==> src/rtl/glitch_trigger_gen.sv <==
// Armed one-shot trigger: waits for a selected edge on an asynchronous target
// line, counts a programmable delay, then drives a programmable-width pulse.
module glitch_trigger_gen #(
  parameter int DELAY_W     = 16,
  parameter int WIDTH_W     = 8,
  parameter int SYNC_STAGES = 2
) (
  input  logic               clk,
  input  logic               rst,
  input  logic               arm,
  input  logic               disarm,
  input  logic               edge_sel,
  input  logic [DELAY_W-1:0] delay,
  input  logic [WIDTH_W-1:0] pulse_width,
  input  logic               target_evt,
  output logic               trig,
  output logic               armed,
  output logic               busy,
  output logic [7:0]         fire_count,
  output logic [1:0]         state_dbg
);

  localparam int CNT_W = (DELAY_W > WIDTH_W) ? DELAY_W : WIDTH_W;

  typedef enum logic [1:0] {
    S_IDLE  = 2'd0,
    S_ARMED = 2'd1,
    S_DELAY = 2'd2,
    S_PULSE = 2'd3
  } state_t;

  state_t               state_q;
  logic [SYNC_STAGES-1:0] sync_q;
  logic                 hist_q;
  logic                 edge_q;
  logic [DELAY_W-1:0]   lat_delay_q;
  logic [WIDTH_W-1:0]   lat_width_q;
  logic                 lat_sel_q;
  logic [CNT_W-1:0]     cnt_q;
  logic                 trig_q;
  logic                 armed_q;
  logic                 busy_q;
  logic [7:0]           fire_q;

  logic                 sync_lvl;
  logic                 sel_edge;
  logic [CNT_W-1:0]     width_eff;
  logic [7:0]           fire_d;

  assign sync_lvl  = sync_q[SYNC_STAGES-1];
  assign sel_edge  = lat_sel_q ? (~sync_lvl & hist_q) : (sync_lvl & ~hist_q);
  assign width_eff = (lat_width_q == '0) ? CNT_W'(1) : CNT_W'(lat_width_q);
  assign fire_d    = (fire_q == 8'hFF) ? fire_q : fire_q + 8'd1;

  // History always follows the synchronized level, so at arm time it already
  // holds the current level and only later transitions register as edges.
  // The edge is registered once more, giving SYNC_STAGES + 1 cycles of latency.
  always_ff @(posedge clk) begin
    if (rst) begin
      sync_q <= '0;
      hist_q <= 1'b0;
      edge_q <= 1'b0;
    end else begin
      sync_q <= {sync_q[SYNC_STAGES-2:0], target_evt};
      hist_q <= sync_lvl;
      edge_q <= (state_q == S_ARMED) && sel_edge;
    end
  end

  always_ff @(posedge clk) begin
    if (rst) begin
      state_q     <= S_IDLE;
      lat_delay_q <= '0;
      lat_width_q <= '0;
      lat_sel_q   <= 1'b0;
      cnt_q       <= '0;
      trig_q      <= 1'b0;
      armed_q     <= 1'b0;
      busy_q      <= 1'b0;
      fire_q      <= 8'd0;
    end else if (disarm) begin
      state_q <= S_IDLE;
      trig_q  <= 1'b0;
      armed_q <= 1'b0;
      busy_q  <= 1'b0;
    end else begin
      case (state_q)
        S_IDLE: begin
          if (arm) begin
            state_q     <= S_ARMED;
            lat_delay_q <= delay;
            lat_width_q <= pulse_width;
            lat_sel_q   <= edge_sel;
            armed_q     <= 1'b1;
            busy_q      <= 1'b1;
          end
        end
        S_ARMED: begin
          if (edge_q) begin
            armed_q <= 1'b0;
            if (lat_delay_q == '0) begin
              state_q <= S_PULSE;
              cnt_q   <= width_eff;
              trig_q  <= 1'b1;
              fire_q  <= fire_d;
            end else begin
              state_q <= S_DELAY;
              cnt_q   <= CNT_W'(lat_delay_q);
            end
          end
        end
        S_DELAY: begin
          if (cnt_q == CNT_W'(1)) begin
            state_q <= S_PULSE;
            cnt_q   <= width_eff;
            trig_q  <= 1'b1;
            fire_q  <= fire_d;
          end else begin
            cnt_q <= cnt_q - CNT_W'(1);
          end
        end
        S_PULSE: begin
          if (cnt_q == CNT_W'(1)) begin
            state_q <= S_IDLE;
            trig_q  <= 1'b0;
            busy_q  <= 1'b0;
          end else begin
            cnt_q <= cnt_q - CNT_W'(1);
          end
        end
        default: state_q <= S_IDLE;
      endcase
    end
  end

  assign trig       = trig_q;
  assign armed      = armed_q;
  assign busy       = busy_q;
  assign fire_count = fire_q;
  assign state_dbg  = state_q;

endmodule

==> config.mk <==
export PLATFORM = asap7
export DESIGN_NAME = glitch_trigger_gen
export DESIGN_NICKNAME = d
export VERILOG_FILES = /design/src/rtl/glitch_trigger_gen.sv
export SDC_FILE = /design/constraint.sdc
export NUM_CORES = 1
export LEC_CHECK = 0
export BUFFER_PORTS_ARGS = -buffer_cell BUFx3_ASAP7_75t_R
export CAP_MARGIN = 25
export CORE_ASPECT_RATIO = 0.5
export CORE_UTILIZATION = 55
export CORNER = WC
export CTS_BUF_LIST = BUFx4_ASAP7_75t_R BUFx8_ASAP7_75t_R
export CTS_CLUSTER_DIAMETER = 15
export DETAILED_ROUTE_END_ITERATION = 8
export GPL_ROUTABILITY_DRIVEN = 0
export PLACE_DENSITY_LB_ADDON = 0.08
export RECOVER_POWER = 25
export SYNTH_ARGS = -nofsm -noshare
export SYNTH_HDL_FRONTEND = slang
export SYNTH_SLANG_ARGS = --single-unit
==> constraint.sdc <==
# times in ps, capacitances in fF
create_clock -name clk -period 400 [get_ports clk]
set_input_delay 40 -clock clk [delete_from_list [all_inputs] [get_ports clk]]
set_output_delay 40 -clock clk [all_outputs]
set_load 1 [all_outputs]
# Yosys cells after proc, flatten, opt, wreduce, memory -nomap -nowiden
# Cells that the tools add are included.
# classes
eq_ne	11
n_bitwise	5
muxes	27
reduce_logical	16
addsub	2
# ops
operator	n
$mux 16	4
$pmux 16 s3	1
$mux 8	5
$eq 16x1->1 const B	1
$logic_not 16->1	1
$pmux 8 s2	1
$sub 16x1->16 const B	1
$ne 2x2->1 const B	5
$reduce_and 5->1	2
$reduce_and 3->1	3
$add 8x1->8 const B	1
$eq 8x8->1 const B	1
$logic_not 8->1	1
$mux 1	8
$mux 2	4
$pmux 2 s4	1
$reduce_and 4->1	2
$reduce_bool 2->1	3
$eq 2x2->1 const B	2
$pmux 1 s2	2
$not 1->1	3
$pmux 1 s3	1
$reduce_bool 3->1	1
$and 1x1->1	2
other kinds (5)	5
# totals
wordCells	73
inputBits	30
reg_bits	58
output_inout_bits	13

# Longest topological paths before layout
# Gate-level depths: netlist of run 1.
# logic_depth
ltp_word	5
ltp_mapped	8
ltp_nobuf	5

# Least setup slack after synthesis of run 1
# Ideal clock, no wire load.
# synth_timing
path_type	reg2reg
from	reg cnt_q[5]
to	reg fire_q[4], in the netlist fire_count[4]
setup_slack_ps	-47.8
period_less_slack_ps	447.8
stages_incl_launch_ff	8
setup_ps	29.1
arrival_ps	418.7
cell_sequence	DFFHQNx1 -> AND4x1 -> BUFx6f -> AND5x2 -> AO32x2 -> BUFx6f -> AO21x1 -> AND3x2
# synth_between
elab_chain_cells	3
# synth_lines
item	line_no	rtl
start, declared	39	logic [CNT_W-1:0] cnt_q;
start signal, assigned	103	cnt_q <= width_eff;
start signal, assigned	108	cnt_q <= CNT_W'(lat_delay_q);
start signal, assigned	115	cnt_q <= width_eff;
$eq 16x1->1	113	if (cnt_q == CNT_W'(1)) begin
$ne 2x2->1 (no source line)	n/a	
$reduce_and 5->1 (no source line)	n/a	
end signal, assigned	105	fire_q <= fire_d;
end signal, assigned	117	fire_q <= fire_d;
end, declared	43	logic [7:0] fire_q;
# No other way between the ends.
# A chain may end at the register's enable or synchronous reset.

# Worst setup path after layout of run 1
# layout_timing
from	reg lat_delay_q[13]
to	reg cnt_q[1]
# layout_between
elab_chain_cells	4
# layout_lines
item	line_no	rtl
start, declared	36	logic [DELAY_W-1:0] lat_delay_q;
start signal, assigned	91	lat_delay_q <= delay;
$logic_not 16->1	101	if (lat_delay_q == '0) begin
$mux 16	101	
$mux 16	99	if (edge_q) begin
$pmux 16 s3	87	case (state_q)
# No other way between the ends. The select of a mux whose other input is x is not followed.

==> results of run 1 <==
-- synthesized netlist by cell type (3+ instances only) --
| master | instances |
|---|---|
| DFFHQNx1 | 58 |
| BUFx2 | 48 |
| INVx1 | 48 |
| NAND2x1 | 44 |
| OA211x2 | 33 |
| AO21x1 | 32 |
| AND3x1 | 23 |
| OA21x2 | 16 |
| AND2x2 | 13 |
| NOR2x1 | 10 |
| AND4x1 | 8 |
| AO32x1 | 8 |
| AND4x2 | 7 |
| AOI21x1 | 7 |
| XNOR2x2 | 6 |
| AND5x1 | 5 |
| OR2x2 | 5 |
| AO22x1 | 4 |
| OA31x2 | 4 |
| OAI21x1 | 4 |
| AND3x2 | 3 |
| BUFx6f | 3 |
| OR5x1 | 3 |
-- worst min-delay path, delay by kind of cell --
family | cells | cell delay [ps]
AO/OA/AOI/OAI | 1 | 20
buffers and inverters | 2 | 63
-- metal layers --
layer,share of wire (%),GRT usage (%),vias to the layer above
M5,1.9,2.22,0
M4,12,3.59,23
M2,43,24.2,2119
M3,43,17.0,268
M1,-,-,1615
M7,0,0,-
M6,0,0,0
-- metrics by stage --
stage | hold slack (ps) | utilization [%] | power, uW | setup WS (ps)
floorplan | 49.6 | - | 184 | -45.4
global placement | 72.3 | 63.7 | 191 | -3.26
detailed placement | 73.0 | 63.7 | 192 | -6.93
CTS | 10.1 | 68.3 | 290 | -1.51
global route | 9.84 | 69.5 | 300 | -0.718
finish | 13.5 | 69.5 | 293 | 4.23
-- placed cells by master (no fill, tap or decap), drive strengths merged --
master  netlist  layout
AND2         13      13
AND3         26      26
AND4         15      15
AND5          7       7
AO21         33      34
AO22          4       4
AO221         2       2
AO31          1       1
AO32          9      10
AO33          1       1
AOI21         7       7
AOI211        1       1
BUF          56     150
DFFHQN       58      58
INV          49      55
NAND2        44      44
NOR2         10      10
NOR3          1       1
OA21         16      16
OA211        33      33
OA31          4       4
OAI21         4       4
OR2           5       5
OR3           2       2
OR4           3       3
OR5           3       3
XNOR2         6       6
-- what timing repair did --
action	4_1_cts	5_1_grt
endpoints found under the setup margin	12	16
hold buffers	29	0
gates resized for setup	2	11
pin swaps	1	3
setup buffers	2	4
hold endpoints to repair	32	0
cloned	1	3
-- layout make-up --
class | count | area [um^2]
clock buffer | 10 | 1.09
clock inverter | 6 | 0.496
fill | 471 | 26.6
inverter | 49 | 2.16
multi-input combinational | 252 | 27.1
sequential | 58 | 16.9
tap | 48 | 1.40
timing repair buffer | 140 | 11.4
-- state kept, by name, indices dropped and copies added (netlist names), 2 cells and up --
name	count
cnt_q	16
fire_count	8
lat_delay_q	16
lat_width_q	8
state_dbg	2
sync_q	2
-- worst max-delay path by stage --
stage | from | endpoint | slack, ps | cells after the start
2_1_floorplan | cnt_q[5] | fire_count[4] | -45 | 7
3_3_place_gp | lat_delay_q[6] | fire_count[5] | -3 | 5
3_5_place_dp | lat_delay_q[6] | fire_count[5] | -7 | 5
4_1_cts | cnt_q[8] | fire_count[5] | -2 | 5
5_1_grt | lat_delay_q[6] | cnt_q[1] | -0.7 | 6
6_report | lat_delay_q[13] | cnt_q[1] | 4 | 6
-- power breakdown --
group          total, uW  switching (uW)  internal, uW
Sequential           145            3.83           141
Combinational       49.2            21.0          27.5
Clock               98.8            55.1          43.7
Total                293            79.9           212
-- kinds of logic after synthesis --
logic type             share of synthesized area, %
AO/OA/AOI/OAI                                  26.0
flip-flops                                     33.8
XOR/XNOR                                       1.92
AND/OR/NAND/NOR                                24.8
buffers and inverters                          13.5
==> results.py, run 1 <==
metrics = {
    "critical_path": {
        "required_ps": 471,
        "crit_buf_inv": 1,
        "start_kind": "register",
        "worst_path_max_delay_cell": "DFFHQNx1",
        "rr_endpoint": "cnt_q[1]",
        "r2r_setup_slack_ps": 4,
        "cp_max_fo": 4,
        "critical_path.max_stage_delay_ps": 87,
        "crit_path_end_kind": "register",
        "rr_worst_depth": 6,
        "r2r-start": "lat_delay_q[13]",
        "worstPathCellList": "AND4x1, AND5x2, BUFx3, AO33x2, AO221x1, OA211x2",
        "path_class": "register to register",
        "cpLargestDelayFamily": "simple AND/OR/NAND/NOR gates",
        "worstPathArrival_ps": 467,
    },
    "global_routing": {
        "grt_usage_pct": 9.66,
        "grt_pass1_vias": 3653,
        "grt_max_degree": 28,
        "grt_pass1_wl_um": 1700,
        "overflow": 0,
    },
    "yosys": {
        "syn_nets": 443,
        "ys_top_cells_by_area": "DFFHQNx1 34%, NAND2x1 7.7%, OA211x2 7.7%, BUFx2 7.0%, AO21x1 5.6%",
        "syn-cell-area_um2": 50.0,
        "ys_seq_elements": 58,
        "synth_ff_type": "DFFHQNx1",
        "yosysTopAreaCell": "DFFHQNx1",
        "yosys_warnings": 1,
        "ys_seq_area_share_pct": 33.8,
        "syn_area_per_cell_um2": 0.121,
        "synth.distinct_cells": 39,
        "synthCells": 413,
        "yosys.area.top_type_share_pct": 33.8,
        "synth_async_sr_flop_share_pct": 0,
    },
    "routing": {
        "wl_m3_um": 463,
        "drt_pre_antenna_iters": 4,
        "drcViolationCount": 0,
        "vias": 4025,
        "drt_iter0_drc": 97,
        "final_antenna_net_count": 0,
        "wl_m4_um": 133,
        "wl_m2_um": 467,
        "wirelength_um": 1090,
        "wire_per_inst_um": 1.93,
        "vias_per_cell": 7.15,
    },
    "power": {
        "ir_worst_vdd_mv": 1.69,
        "leakagePower_uw": 0.872,
        "power_density_nw_per_um2": 4830,
    },
    "sta": {
        "max_freq_mhz": 2530,
        "slew_headroom_pct": 52.4,
        "hold_violations": 0,
        "fin_setup_tns_ps": 0,
        "clock_skew_ps": 5.97,
        "finalCriticalPeriod_ps": 396,
        "slew_viol_final": 0,
        "fin_crit_sh_pct": 98.9,
        "rsz0062_at_grt": "yes",
        "worst_pin_slew_ps": 152,
        "setup_violations": 0,
    },
    "floorplan": {
        "dieArea_um2": 135,
        "die_y_um": 8.74,
        "die_w_um": 15.5,
        "fp.coreArea_um2": 87.1,
        "start_util_pct": 57.4,
        "rows": 24,
        "ios": 43,
    },
    "clocking": {
        "cts_tree": "done",
        "htreeDepth": 3,
        "cts_buffers": 9,
        "clock_latency_ps": 90,
        "clk_pin_slew_ps": 34,
        "clock-sinks": 58,
        "root_buffer": "BUFx4",
        "clk_path_buf_depth": 2,
    },
    "placed_design": {
        "dp.cells": 508,
        "portBuffers": 42,
        "hpwl_um": 771,
        "post_dp_cell_area_um2": 55.5,
    },
    "final_layout": {
        "synthToLayoutAreaGrowth_pct": 21.0,
        "final_net_count": 540,
        "drive_gt1_share_pct": 50.1,
        "fin_cells": 563,
        "diodes": 0,
        "final_design_area_no_fill_um2": 60.6,
    },
    "worst_hold_path": {
        "hold_class": "primary input to register",
        "hp-start": "rst",
        "whs_endpoint": "cnt_q[8]",
        "hold_depth": 3,
    },
    "run_status": {
        "outcome": "completed",
    },
    "flow_run": {
        "max-cap-violations": 0,
    },
}
No activity file was read; power rests on OpenSTA's default activity.
==> inputs of run 2 (changes only) <==
==> constraint.sdc (replaced) <==
# times in ps, capacitances in fF
create_clock -name clk -period 506 [get_ports clk]
set_input_delay 50.6 -clock clk [delete_from_list [all_inputs] [get_ports clk]]
set_output_delay 50.6 -clock clk [all_outputs]
set_load 1 [all_outputs]
==> results.py, run 2 (same netlist as run 1, synthesis figures left out) <==
metrics = {
    "sta": {
        "max_freq_mhz": 2120,
        "clock_skew_ps": 5.63,
        "fin_crit_sh_pct": 93.4,
        "worst_pin_slew_ps": 428,
        "slew_headroom_pct": -33.8,
        "hold_violations": 0,
        "setup_violations": 0,
        "finalCriticalPeriod_ps": 472,
        "hold_ws_ps": 6.72,
        "slew_viol_final": 47,
        "rsz0062_at_grt": "no",
        "fin_setup_tns_ps": 0,
    },
    "routing": {
        "vias": 3692,
        "drt_iter0_drc": 68,
        "drt_pre_antenna_iters": 3,
        "final_antenna_net_count": 0,
        "wire_per_inst_um": 1.97,
        "vias_per_cell": 7.53,
        "wirelength_um": 964,
        "drcViolationCount": 0,
    },
    "final_layout": {
        "layout_commonest_cell": "DFFHQNx1",
        "diodes": 0,
        "top_regs": "cnt_q (16), lat_delay_q (16)",
        "drive_gt1_share_pct": 40.7,
        "final_net_count": 467,
        "synthToLayoutAreaGrowth_pct": 7.93,
        "fin_cells": 490,
        "final_cell_mix": "58 x DFFHQNx1, 49 x INVx1, 44 x NAND2x1, 38 x BUFx2, 33 x OA211x2",
        "nFillCells": 475,
    },
    "run_status": {
        "outcome": "finished, violations left",
        "failed_checks": "slew limit",
    },
    "power": {
        "leakagePower_uw": 0.733,
        "ir_worst_vdd_mv": 1.47,
        "power_density_nw_per_um2": 4170,
    },
    "global_routing": {
        "grt_usage_pct": 9.07,
        "overflow": 0,
        "grt_pass1_wl_um": 1600,
        "grt_max_degree": 51,
        "grt_pass1_vias": 3364,
    },
    "placed_design": {
        "hpwl_um": 700,
        "dp.cells": 459,
        "portBuffers": 42,
    },
    "critical_path": {
        "cpLargestDelayFamily": "compound AO/OA/AOI/OAI gates",
        "critical_path.max_stage_delay_ps": 104,
        "path_class": "register to register",
        "cp_max_fo": 15,
        "worstPathCellList": "AND4x1, BUFx2, AND3x1, AOI21x1, OA211x2, OA21x2",
        "required_ps": 590,
        "worstPathArrival_ps": 557,
        "worst_path_max_delay_cell": "DFFHQNx1",
        "crit_path_end_kind": "register",
        "crit_buf_inv": 1,
        "start_kind": "register",
    },
    "clocking": {
        "htreeDepth": 3,
        "root_buffer": "BUFx4",
        "clk_pin_slew_ps": 31,
        "clock_latency_ps": 90,
        "clk_path_buf_depth": 2,
        "clock-sinks": 58,
        "cts_tree": "done",
        "cts-resized-gates": 0,
        "cts_buffers": 9,
    },
    "floorplan": {
        "fp.coreArea_um2": 87.1,
        "start_util_pct": 57.4,
        "ios": 43,
        "rows": 24,
        "die_y_um": 8.74,
        "die_w_um": 15.5,
        "dieArea_um2": 135,
    },
    "flow_run": {
        "max-cap-violations": 0,
    },
    "worst_hold_path": {
        "hold_class": "primary input to register",
    },
}
-- run 2: cell count changes in the layout (fill, tap and decap cells not counted), sizes merged --
| cell | before | now |
|---|---|---|
| AO21 | 34 | 33 |
| AO32 | 10 | 9 |
| BUF | 150 | 81 |
| INV | 55 | 53 |
-- run 2: path summary, 6_finish.rpt --
path / endpoint / slack, ps / cells past startpoint / start
worst max-delay path: cnt_q[15] / 34 / 6 / cnt_q[7]
worst min-delay path: lat_width_q[0] / 7 / 2 / pulse_width[0]
worst max register to register: cnt_q[15] / 34 / 6 / cnt_q[7]
worst min register to register: sync_q[1] / 68 / 1 / sync_q[0]
-- run 2: stage by stage --
stage	setup WS, ps	power, uW	area (um^2)	utilization, %
3_5_place_dp	42.3	148	51.5	59.1
4_1_cts	36.6	224	53.3	61.1
3_3_place_gp	50.2	148	51.5	59.1
6_report	33.6	225	54.0	62.0
2_1_floorplan	58.2	145	50.0	-
5_1_grt	13.8	232	54.0	62.0
-- run 2: per-layer routing --
metal  vias to the layer above  routed length, um  global-route usage (%)
M6                           0                  0                       0
M3                         216                423                    15.9
M1                        1463                  -                       -
M2                        1986                408                    21.8
M7                           -                  0                       0
M4                          27                111                    4.28
M5                           0                 21                    2.28
-- run 2: repair_timing --
action,4_1_cts,5_1_grt
hold endpoints to repair,3,13
hold buffers,2,13
setup buffers,0,0
-- run 2: power breakdown --
part / switching [uW] / total [uW] / internal (uW) / leakage (uW)
clock network: 40.7 / 79.3 / 38.5 / 0.0264
logic: 13.6 / 30.8 / 16.6 / 0.555
registers: 3.73 / 115 / 111 / 0.152
total: 58.1 / 225 / 166 / 0.733
-- run 2: cell type report --
type,count,area (um^2),share of cell area (%)
multi-input cells,250,26.4,48.9
flip-flops and latches,58,16.9,31.3
repair buffers,69,5.54,10.3
inverters,49,2.14,3.97
well taps,48,1.40,2.59
clock buffers,12,1.30,2.40
clock inverters,4,0.321,0.594
-- run 2: worst reg2reg max path: cells and delay by family (launching register included) --
family,cells,stage delay (ps)
buffers and inverters,1,48
AO/OA/AOI/OAI,3,204
AND/OR/NAND/NOR,2,112
flip-flops,1,104
==> inputs of run 3 (changes only) <==
--- a/config.mk
+++ b/config.mk
@@ -8,7 +8,7 @@
 export BUFFER_PORTS_ARGS = -buffer_cell BUFx3_ASAP7_75t_R
 export CAP_MARGIN = 25
 export CORE_ASPECT_RATIO = 0.5
-export CORE_UTILIZATION = 55
+export CORE_UTILIZATION = 60
 export CORNER = WC
 export CTS_BUF_LIST = BUFx4_ASAP7_75t_R BUFx8_ASAP7_75t_R
 export CTS_CLUSTER_DIAMETER = 15
==> results.py, run 3 (same netlist as run 1, synthesis figures left out) <==
metrics = {
    "run_status": {
        "outcome": "finished, violations left",
        "failed_checks": "slew limit",
    },
    "final_layout": {
        "layout_commonest_cell": "DFFHQNx1",
        "final_cell_mix": "58 x DFFHQNx1, 49 x INVx1, 48 x BUFx2, 44 x NAND2x1, 33 x OA211x2",
        "diodes": 0,
        "synthToLayoutAreaGrowth_pct": 9.12,
        "final_net_count": 478,
        "top_regs": "cnt_q (16), lat_delay_q (16)",
        "drive_gt1_share_pct": 42.2,
        "nFillCells": 421,
        "fin_cells": 499,
    },
    "clocking": {
        "clock-sinks": 58,
        "cts_setup_buffers": 0,
        "clock_latency_ps": 92,
        "cts_tree": "done",
        "root_buffer": "BUFx4",
        "clk_pin_slew_ps": 31,
        "cts_buffers": 9,
        "clk_path_buf_depth": 2,
        "htreeDepth": 3,
        "cts-resized-gates": 0,
    },
    "floorplan": {
        "die_w_um": 14.9,
        "dieArea_um2": 126,
        "die_y_um": 8.46,
        "ios": 43,
        "fp.coreArea_um2": 79.8,
        "start_util_pct": 62.7,
        "rows": 23,
    },
    "routing": {
        "final_antenna_net_count": 0,
        "wire_per_inst_um": 1.93,
        "drt_iter0_drc": 127,
        "vias": 3695,
        "vias_per_cell": 7.40,
        "drt_pre_antenna_iters": 4,
        "drcViolationCount": 0,
        "wirelength_um": 963,
    },
    "sta": {
        "worst_pin_slew_ps": 430,
        "rsz0062_at_grt": "no",
        "slew_headroom_pct": -34.3,
        "setup_violations": 0,
        "max_freq_mhz": 2100,
        "fin_setup_tns_ps": 0,
        "clock_skew_ps": 6.44,
        "slew_viol_final": 47,
        "hold_ws_ps": 5.69,
        "finalCriticalPeriod_ps": 477,
        "fin_crit_sh_pct": 94.3,
        "hold_violations": 0,
    },
    "power": {
        "pwr-share-clk_pct": 32.8,
        "ir_worst_vdd_mv": 2.00,
        "seq_power_share_pct": 52.7,
        "comb_power_share_pct": 14.5,
        "leakagePower_uw": 0.741,
        "power.switching_uw": 59.9,
        "internal_power_uw": 158,
        "sw_frac_of_total_pct": 27.4,
        "power_density_nw_per_um2": 4010,
    },
    "global_routing": {
        "m2_usage_pct": 22.4,
        "grt_pass1_wl_um": 1560,
        "grt_use_m4_pct": 4.09,
        "grt_usage_pct": 9.69,
        "grt.m3_usage_pct": 18.1,
        "busiest_layer": "M2",
        "overflow": 0,
        "grt_pass1_vias": 3357,
        "grt_max_degree": 51,
    },
    "critical_path": {
        "required_ps": 591,
        "cpLargestDelayFamily": "compound AO/OA/AOI/OAI gates",
        "rr_worst_depth": 6,
        "r2r-start": "cnt_q[7]",
        "r2r_setup_slack_ps": 29,
        "worstPathArrival_ps": 561,
        "crit_path_end_kind": "register",
        "rr_endpoint": "cnt_q[15]",
        "startpoint": "cnt_q[7]",
        "path_class": "register to register",
        "crit_buf_inv": 1,
        "critical_path.max_stage_delay_ps": 107,
        "cp_num_cells": 6,
        "worstSetupEndpoint": "cnt_q[15]",
        "worst_path_max_delay_cell": "DFFHQNx1",
        "worstPathCellList": "AND4x1, BUFx2, AND3x1, AOI21x1, OA211x2, OA21x2",
        "start_kind": "register",
        "cp_max_fo": 15,
    },
    "placed_design": {
        "hpwl_um": 694,
        "portBuffers": 42,
        "dp.cells": 457,
    },
    "flow_run": {
        "max-cap-violations": 0,
    },
    "worst_hold_path": {
        "hold_class": "primary input to register",
        "hold_depth": 2,
    },
}
run 3: cell types whose count changed in the layout (fill, tap and decap cells not counted):
cell | previous run | this run
INVx2 | 0 | 2
BUFx4 | 11 | 9
BUFx2 | 38 | 48
INVx4 | 0 | 2
BUFx8 | 1 | 0
BUFx3 | 30 | 31
INVx3 | 3 | 2
run 3: what timing repair did:
| item | CTS | global route |
|---|---|---|
| hold buffers | 2 | 24 |
| endpoints found under the hold margin | 3 | 24 |
| endpoints found under the setup margin | 0 | 0 |
run 3: power groups by stage:
stage | registers, uW | clock network [uW] | logic, uW
final | 115 | 71.9 | 31.7
after global routing | 115 | 76.8 | 33.0
after floorplan | 118 | 0 | 26.6
after detailed placement | 119 | 0 | 28.8
after global placement | 119 | 0 | 28.3
after CTS | 115 | 73.2 | 29.1
run 3: worst min-delay path by stage:
stage	to	from	slack [ps]
after global placement	sync_q[1]	sync_q[0]	73
after floorplan	sync_q[0]	target_evt	60
after global routing	lat_width_q[6]	pulse_width[6]	0.006
after detailed placement	sync_q[1]	sync_q[0]	74
final	lat_width_q[6]	pulse_width[6]	6
after CTS	lat_delay_q[3]	delay[3]	1
run 3: area by class of cell:
cell class              count  area [um^2]  area share, %
clock buffers               9        0.919           1.68
clock inverters             7        0.539          0.988
inverters                  49         2.14           3.93
multi-input cells         250         26.4           48.3
flip-flops and latches     58         16.9           31.0
well taps                  46         1.34           2.46
repair buffers             80         6.36           11.6
run 3: metal layers:
metal | vias to the layer above | routed length, um | share of wire, %
M1 | 1485 | - | -
M3 | 219 | 440 | 46
M4 | 23 | 97 | 10
M5 | 0 | 21 | 2.2
M2 | 1968 | 404 | 42
M6 | 0 | 0 | 0
M7 | - | 0 | 0
run 3: stage by stage:
step | cell area [um^2] | worst slack (ps) | total power, uW | util (%)
finish | 54.6 | 29.1 | 219 | 68.4
global route | 54.6 | 23.4 | 225 | 68.4
CTS | 53.0 | 37.7 | 217 | 66.4
detailed placement | 51.4 | 43.8 | 148 | 64.4
global placement | 51.4 | 53.7 | 147 | 64.4
floorplan | 50.0 | 58.2 | 145 | -
